[config.mk]
export PLATFORM = asap7
export DESIGN_NAME = mux_param_rr
export DESIGN_NICKNAME = d
export VERILOG_FILES = /design/src/rtl/mux_param_rr.sv
export SDC_FILE = /design/constraint.sdc
export NUM_CORES = 1
export LEC_CHECK = 0
export BUFFER_PORTS_ARGS = -buffer_cell BUFx2_ASAP7_75t_R
export CORE_MARGIN = 3
export CORE_UTILIZATION = 47
export CORNER = WC
export CTS_CLUSTER_DIAMETER = 40
export DETAILED_ROUTE_END_ITERATION = 6
export PLACE_DENSITY = 0.86
export SETUP_SLACK_MARGIN = 40.0
export SKIP_LAST_GASP = 1
export SLEW_MARGIN = 10
export SYNTH_ARGS = -nofsm -noshare
export SYNTH_HDL_FRONTEND = slang
export SYNTH_SLANG_ARGS = --single-unit
[constraint.sdc]
# times in ps, capacitances in fF
create_clock -name clk -period 409 [get_ports clk]
set_input_delay 20.45 -clock clk [delete_from_list [all_inputs] [get_ports clk]]
set_output_delay 20.45 -clock clk [all_outputs]
set_load 1 [all_outputs]
[src/rtl/mux_param_rr.sv]
// Parametrised N-channel registered mux with valid/ready on every channel and direct or round-robin selection.
// Optional feature macro: MUX_PARAM_RR_SEL_ERR_EN adds a sticky sel_err output for out-of-range direct selects.
module mux_param_rr #(
    parameter int WIDTH    = 2,
    parameter int CHANNELS = 4,
    localparam int SEL_W   = $clog2(CHANNELS)
) (
    input  logic                      clk,
    input  logic                      rst,
    input  logic [CHANNELS*WIDTH-1:0] in_data,
    input  logic [CHANNELS-1:0]       in_valid,
    output logic [CHANNELS-1:0]       in_ready,
    input  logic                      mode,
    input  logic [SEL_W-1:0]          select,
    output logic [WIDTH-1:0]          out_data,
    output logic                      out_valid,
    input  logic                      out_ready,
    output logic [SEL_W-1:0]          out_chan
`ifdef MUX_PARAM_RR_SEL_ERR_EN
    ,
    output logic                      sel_err
`endif
);

    logic [WIDTH-1:0] chan_data [CHANNELS];

    logic [WIDTH-1:0] out_data_q,  out_data_d;
    logic             out_valid_q, out_valid_d;
    logic [SEL_W-1:0] out_chan_q,  out_chan_d;
    logic [SEL_W-1:0] ptr_q,       ptr_d;

    logic             load;
    logic             rr_found;
    logic [SEL_W-1:0] rr_grant;
    logic [SEL_W-1:0] grant;
    logic             grant_ok;
    logic             xfer;
    logic [WIDTH-1:0] grant_data;

    generate
        for (genvar gi = 0; gi < CHANNELS; gi++) begin : g_unpack
            assign chan_data[gi] = in_data[gi*WIDTH +: WIDTH];
        end
    endgenerate

    // Round-robin search starting at ptr; descending loop so the nearest valid channel wins.
    always_comb begin
        int idx;
        rr_found = 1'b0;
        rr_grant = '0;
        idx      = 0;
        for (int k = CHANNELS - 1; k >= 0; k--) begin
            idx = int'(ptr_q) + k;
            if (idx >= CHANNELS) begin
                idx = idx - CHANNELS;
            end
            if (in_valid[idx]) begin
                rr_found = 1'b1;
                rr_grant = SEL_W'(idx);
            end
        end
    end

    always_comb begin
        load = !out_valid_q || out_ready;
        if (mode) begin
            grant    = rr_grant;
            grant_ok = rr_found;
        end else begin
            grant    = select;
            grant_ok = int'(select) < CHANNELS;
        end
    end

    // Ready is suppressed while reset is held so nothing is granted mid-reset.
    always_comb begin
        in_ready   = '0;
        grant_data = '0;
        for (int i = 0; i < CHANNELS; i++) begin
            if (int'(grant) == i) begin
                grant_data = chan_data[i];
                if (grant_ok && load && !rst) begin
                    in_ready[i] = 1'b1;
                end
            end
        end
        xfer = |(in_ready & in_valid);
    end

    always_comb begin
        out_data_d  = out_data_q;
        out_valid_d = out_valid_q;
        out_chan_d  = out_chan_q;
        ptr_d       = ptr_q;
        if (xfer) begin
            out_data_d  = grant_data;
            out_chan_d  = grant;
            out_valid_d = 1'b1;
            if (mode) begin
                ptr_d = (int'(grant) == CHANNELS - 1) ? '0 : grant + SEL_W'(1);
            end
        end else if (out_ready) begin
            out_valid_d = 1'b0;
        end
    end

    always_ff @(posedge clk or posedge rst) begin
        if (rst) begin
            out_data_q  <= '0;
            out_valid_q <= 1'b0;
            out_chan_q  <= '0;
            ptr_q       <= '0;
        end else begin
            out_data_q  <= out_data_d;
            out_valid_q <= out_valid_d;
            out_chan_q  <= out_chan_d;
            ptr_q       <= ptr_d;
        end
    end

    assign out_data  = out_data_q;
    assign out_valid = out_valid_q;
    assign out_chan  = out_chan_q;

`ifdef MUX_PARAM_RR_SEL_ERR_EN
    logic sel_err_q, sel_err_d;

    always_comb begin
        sel_err_d = sel_err_q;
        if (!mode && (int'(select) >= CHANNELS) && (|in_valid)) begin
            sel_err_d = 1'b1;
        end
    end

    always_ff @(posedge clk or posedge rst) begin
        if (rst) begin
            sel_err_q <= 1'b0;
        end else begin
            sel_err_q <= sel_err_d;
        end
    end

    assign sel_err = sel_err_q;
`endif

endmodule
==> results by group, run 1 <==
Run status
  • Run status: finished, violations left
  • Failing checks: negative setup slack

STA
  • RSZ-0062 raised after global routing: yes
  • Fin crit period: 480 ps
  • FMAX: 2.08 GHz
  • Final Skew: about 2.8 ps
  • Final worst slack: -70.7 ps
  • Final Hold Fails: 0
  • Setup Viol. Count Final: 10
  • Final period utilization: 117%
  • Worst-margin pin slew: slightly above 90 ps
  • Pins Over Slew Limit: 0
  • Slew HR: between 70% and 80%

Placed design
  • Place WS: -37.5 ps
  • Placer Congestion: ~0.5
  • DP HPWL: 282 um
  • Port bufs: 26
  • Placed insts: 174

Critical path
  • Register-to-Register Setup Slack: -71 ps
  • CP Max Fanout: 5
  • R2r endpoint: out_data[1]
  • Worst-path cell chain: BUFx6f > INVx3 > OR4x1 > AND5x2 > BUFx2 > OA31x2 > OA21x2 > OR3x1 > OAI21x1
  • Reg2Reg Depth: 9
  • Crit path kind: reg2reg
  • CP top delay family: simple AND/OR/NAND/NOR gates
  • Crit. End Element: flip-flop
  • WP data required: roughly 430 ps
  • CP arrival: 502 ps
  • Critical Path Start Type: flip-flop
  • Slowest cell on the critical path: DFFASRHQNx1
  • Critical Path Max Stage Delay: 94 ps
  • FF-to-FF Start: ptr_q[1]
  • CP bufs+invs: 3

Clock tree
  • CTS tree: done
  • CTS sink cnt: 7
  • Clk root buf: BUFx2
  • Clk buf depth: 2
  • Skew-Pair Late Insertion Delay: 54 ps
  • CTS buffer count: 3
  • CTS clk-pin slew, worst paths: roughly 22 ps
  • Htree depth: 1

Floorplanning
  • DIE WIDTH: 11.0 um
  • DIE AREA: 121 um^2
  • Core Footprint: 22.6 um^2
  • Die Ht: 11.0 um
  • Num ports: 27
  • Num rows: 17
  • Starting Density: 51.7%

Final layout
  • Layout net count: between 150 and 200
  • ANT cells: 0
  • Area Overhead vs Synth: 53.3%
  • Register area: 2.65 um^2
  • Share of cells above drive strength 1: 58.8%
  • Finished Core Util: 79.3%
  • Final Instance Count excl. Fillers: 194
  • Fillcell total: 101
  • Multi-input gate area: 8.24 um^2

Power
  • Pwr Density: 8190 nW/um^2
  • LEAKAGE: 0.196 uW
  • Worst vdd ir: 4.47 mV

Global routing
  • M4 usage: ~2.5%
  • M2 Use GR: 5.93%
  • GR Util All Layers: 3.63%
  • First-pass GRT wire length: 567 um
  • Vias in the first global route: 1119
  • GR Layer Usage M3: under 10%
  • Pin count of the biggest net entering global routing: 9
  • Gr ovfl total: 0
  • Gr busiest metal: M3

Route
  • DRT Wirelength: 383 um
  • Wire per inst: roughly 2 um
  • Antenna Violating Nets Remaining: 0
  • # DRC: 0
  • 1st-iter DRT viols: 31
  • Vias per cell: 6.06
  • Via count: 1175
  • First-pass DRT Iterations: 3

Synth
  • Yosys warns: 1
  • Syn Std Cell Area: 11.7 um^2
  • Syn Area/Cell: 0.123 um^2
  • #FFs+latches synth: 7
  • Sequential area share after synthesis: 22.8%
  • Library cells used by synthesis: 32
  • Synthesized instance count: 95

Flow run
  • Max-cap violations: 0

Worst hold path
  • Hold WC Path Type: in2async
## routing by layer
metal | routed length (um) | vias up
M3 | 196 | 79
M6 | 0 | 0
M7 | 0 | -
M4 | 52 | 21
M2 | 113 | 611
M1 | - | 464
M5 | 21 | 0
## layout make-up
class / count / share of cell area (%)
timing repair buffer: 59 / 26.3
sequential: 7 / 14.8
multi-input combinational: 69 / 46.1
clock buffer: 4 / 1.63
inverter: 14 / 3.92
tap: 34 / 5.55
tie: 7 / 1.71
## Yosys cell counts, drive strengths merged
library cell | n | area (um^2)
OAI21 | 4 | 0.467
INV | 14 | 0.671
OR4 | 3 | 0.306
OR5 | 1 | 0.117
OA211 | 3 | 0.350
AOI21 | 1 | 0.117
DFFASRHQN | 7 | 2.65
NOR2 | 6 | 0.583
OA31 | 2 | 0.437
BUF | 4 | 0.525
AND4 | 7 | 0.729
AND2 | 4 | 0.350
NOR3 | 1 | 0.160
AO31 | 3 | 0.700
TIEHI | 1 | 0.0437
OR3 | 6 | 0.525
AND3 | 5 | 0.452
AND5 | 1 | 0.117
OR2 | 2 | 0.175
OA21 | 4 | 0.408
AOI211 | 2 | 0.350
AO21 | 6 | 0.539
NAND2 | 6 | 0.525
XNOR2 | 1 | 0.160
AOI221 | 1 | 0.204
## report_power, final
group / switching (uW) / leakage [uW] / internal, uW
clock network: 5.64 / 0.00377 / 7.64
logic: 44.6 / 0.175 / 55.2
registers: 6.16 / 0.0171 / 27.0
## cell families after synthesis
| family | after synthesis | synth area share (%) |
|---|---|---|
| buf+inv | 18 | 10.3 |
| compound gates | 26 | 30.6 |
| xor+xnor | 1 | 1.38 |
| simple gates | 42 | 34.6 |
| other cells | 1 | 0.375 |
| flops | 7 | 22.8 |
## worst reg2reg max path, delay by kind of cell (launching register included)
kind	cells	stage delay [ps]
AO/OA/AOI/OAI	3	105
AND/OR/NAND/NOR	3	162
flip-flops	1	94
buffers and inverters	3	87
## repair_timing
action                                  4_1_cts  5_1_grt
setup buffers                                 9        4
hold endpoints to repair                      1        1
hold buffers                                  1        1
pin swaps                                    10       11
endpoints found under the setup margin       10       11
gates resized for setup                       7        6
gates cloned                                  1        0
## state kept, by name (all words and copies together) (netlist names)
| signal | count |
|---|---|
| out_chan | 2 |
| out_valid | 1 |
| ptr_q | 2 |
| out_data | 2 |
## per-stage QoR
stage	cell area, um^2	hold slack [ps]	setup TNS [ps]	power [uW]
after floorplan	12.3	13.0	-101	93.8
after global routing	17.9	3.70	-723	152
final	17.9	2.19	-630	146
after CTS	17.4	1.12	-596	141
after detailed placement	16.0	39.9	-235	118
after global placement	16.0	39.2	-178	116
## worst max path at each step
stage | end | cells after the start | slack [ps] | startpoint
5_1_grt | out_data[1] | 9 | -80 | ptr_q[1]
3_5_place_dp | out_data[0] | 8 | -38 | ptr_q[1]
3_3_place_gp | out_data[0] | 8 | -31 | ptr_q[1]
4_1_cts | in_ready[0] | 8 | -67 | ptr_q[1]
2_1_floorplan | out_data[0] | 7 | -31 | ptr_q[1]
6_report | out_data[1] | 9 | -71 | ptr_q[1]
## cells in the final DEF, fill, tap and decap left out, types with 4 or more instances in the layout
cell type,n
BUFx2,52
INVx1,10
DFFASRHQNx1,7
TIEHIx1,7
BUFx3,7
NAND2x1,6
AND4x1,6
OR3x1,6
AO21x1,5
OA21x2,4
OAI21x1,4
BUFx6f,4
No activity file was read; power rests on OpenSTA's default activity.
==> run 2: changes to the inputs <==
CAP_MARGIN = 0   (was not set)
REMOVE_ABC_BUFFERS = 1   (was not set)
==> results by group, run 2 (synthesis results as in run 1) <==
Final layout
  • Area Overhead vs Synth: 58.1%
  • Register area: 2.65 um^2
  • Most common cell after layout, fill and taps aside: BUFx2
  • Fillcell total: 102
  • Most frequent cells in the layout: BUFx2, INVx1, BUFx3
  • Layout net count: 182
  • ANT cells: 0
  • Multi-input gate area: 8.31 um^2
  • Share of cells above drive strength 1: 58.9%
  • Post-route cell area: 18.4 um^2
  • Finished Core Util: between 80 and 90%

Critical path
  • Critical Path Start Type: flip-flop
  • Crit path kind: reg2reg
  • CP top delay family: simple AND/OR/NAND/NOR gates
  • Critical Path Max Stage Delay: roughly 95 ps
  • Crit. Startpoint: ptr_q[1]
  • CP Max Fanout: 5
  • Slowest cell on the critical path: DFFASRHQNx1
  • CP bufs+invs: 3
  • Crit. End Element: flip-flop
  • Worst-path cell chain: BUFx6f > INVx4 > OR4x1 > AND5x2 > BUFx2 > OA31x2 > OA21x2 > OR3x1 > OAI21x1
  • FF-to-FF Start: ptr_q[1]
  • WP data required: ~430 ps
  • CP arrival: 503 ps

Worst hold path
  • Hold WC Path Type: in2async

STA
  • Setup Viol. Count Final: 10
  • Final worst slack: -70.0 ps
  • FMAX: 2.09 GHz
  • RSZ-0062 raised after global routing: yes
  • Slew HR: 77.3%
  • Pins Over Slew Limit: 0
  • Worst-margin pin slew: 72.7 ps
  • Fin Setup TNS: -609 ps
  • Fin crit period: 479 ps
  • Final Hold Fails: 0
  • Final Skew: roughly 2.3 ps
  • Final period utilization: 117%

Global routing
  • GR Layer Usage M3: 6.93%
  • Gr busiest metal: M3
  • First-pass GRT wire length: 558 um
  • Vias in the first global route: 1178
  • Pin count of the biggest net entering global routing: 9
  • M4 usage: between 2 and 2.5%
  • Gr ovfl total: 0
  • M2 Use GR: 6.07%
  • GR Util All Layers: 3.61%

Route
  • Antenna Violating Nets Remaining: 0
  • Vias per cell: between 6 and 7
  • 1st-iter DRT viols: 17
  • # DRC: 0
  • DRT Wirelength: 378 um
  • First-pass DRT Iterations: 2
  • Wire per inst: 1.92 um
  • Via count: 1194

Power
  • Worst vdd ir: 3.80 mV
  • Pwr Density: 8260 nW/um^2
  • LEAKAGE: 0.210 uW

Placed design
  • Port bufs: 26
  • Place WS: -52.2 ps
  • Placer Congestion: 0.525
  • Post-Place Cell Area: 15.8 um^2
  • DP HPWL: 287 um

Floorplanning
  • DIE WIDTH: 11.0 um
  • Num rows: 17
  • Die Ht: 11.0 um
  • Core Footprint: 22.6 um^2
  • Starting Density: 51.7%
  • DIE AREA: 121 um^2
  • Num ports: 27

Clock tree
  • Clk root buf: BUFx2
  • CTS tree: done
  • CTS clk-pin slew, worst paths: 23 ps
  • Htree depth: 1
  • Skew-Pair Late Insertion Delay: 54 ps
  • Clk buf depth: 2
  • CTS sink cnt: 7
  • CTS buffer count: 3

Run status
  • Failing checks: negative setup slack
  • Run status: finished, violations left

Flow run
  • Max-cap violations: 0
[run 2: report_power, final]
part,internal (uW),switching [uW],total (uW)
logic,60.1,46.3,107
clock network,7.64,5.78,13.4
registers,26.9,5.35,32.3
[run 2: through the flow]
step           std cells  total power [uW]  hold slack [ps]
3_5_place_dp         176               118             39.7
5_1_grt              197               159            0.206
3_3_place_gp         176               117             39.4
6_report             197               152             2.58
4_1_cts              193               147            0.812
2_1_floorplan         97              86.6             13.0
[run 2: repair_timing]
item	4_1_cts	5_1_grt
setup buffers	11	3
resized for setup	18	7
hold buffers	1	1
pin swaps	13	13
gates cloned	1	0
setup endpoints to repair	11	11
endpoints found under the hold margin	1	1
[run 2: worst paths after layout]
path / slack, ps / depth (start not counted) / endpoint
min in group clk: 23 / 4 / out_valid
hold / removal: 3 / 3 / out_chan[1]
hold reg to reg: 82 / 1 / out_chan[1]
max in group asynchronous: 387 / 3 / out_chan[0]
setup / recovery: -70 / 9 / out_data[1]
setup reg to reg: -70 / 9 / out_data[1]
[run 2: layout make-up]
class / count / area share (%)
repair buffers: 62 / 28.1
inverters: 14 / 3.79
well taps: 34 / 5.38
flip-flops and latches: 7 / 14.4
multi-input cells: 69 / 45.1
tie cells: 7 / 1.66
clock buffers: 4 / 1.58
[run 2: metal layers]
metal	share of wire, %	vias up	wire, um
M7	0	-	0
M6	0	0	0
M5	9.0	0	34
M3	47	69	177
M1	-	469	-
M2	32	638	122
M4	12	18	44
[run 2: worst register-to-register path, stage delays in order (launching register included)]
cell and delay (ps):
DFFASRHQNx1 95, BUFx6f 40, INVx4 14, OR4x1 61, AND5x2 56, BUFx2 32, OA31x2 36, OA21x2 50
OR3x1 53, OAI21x1 14
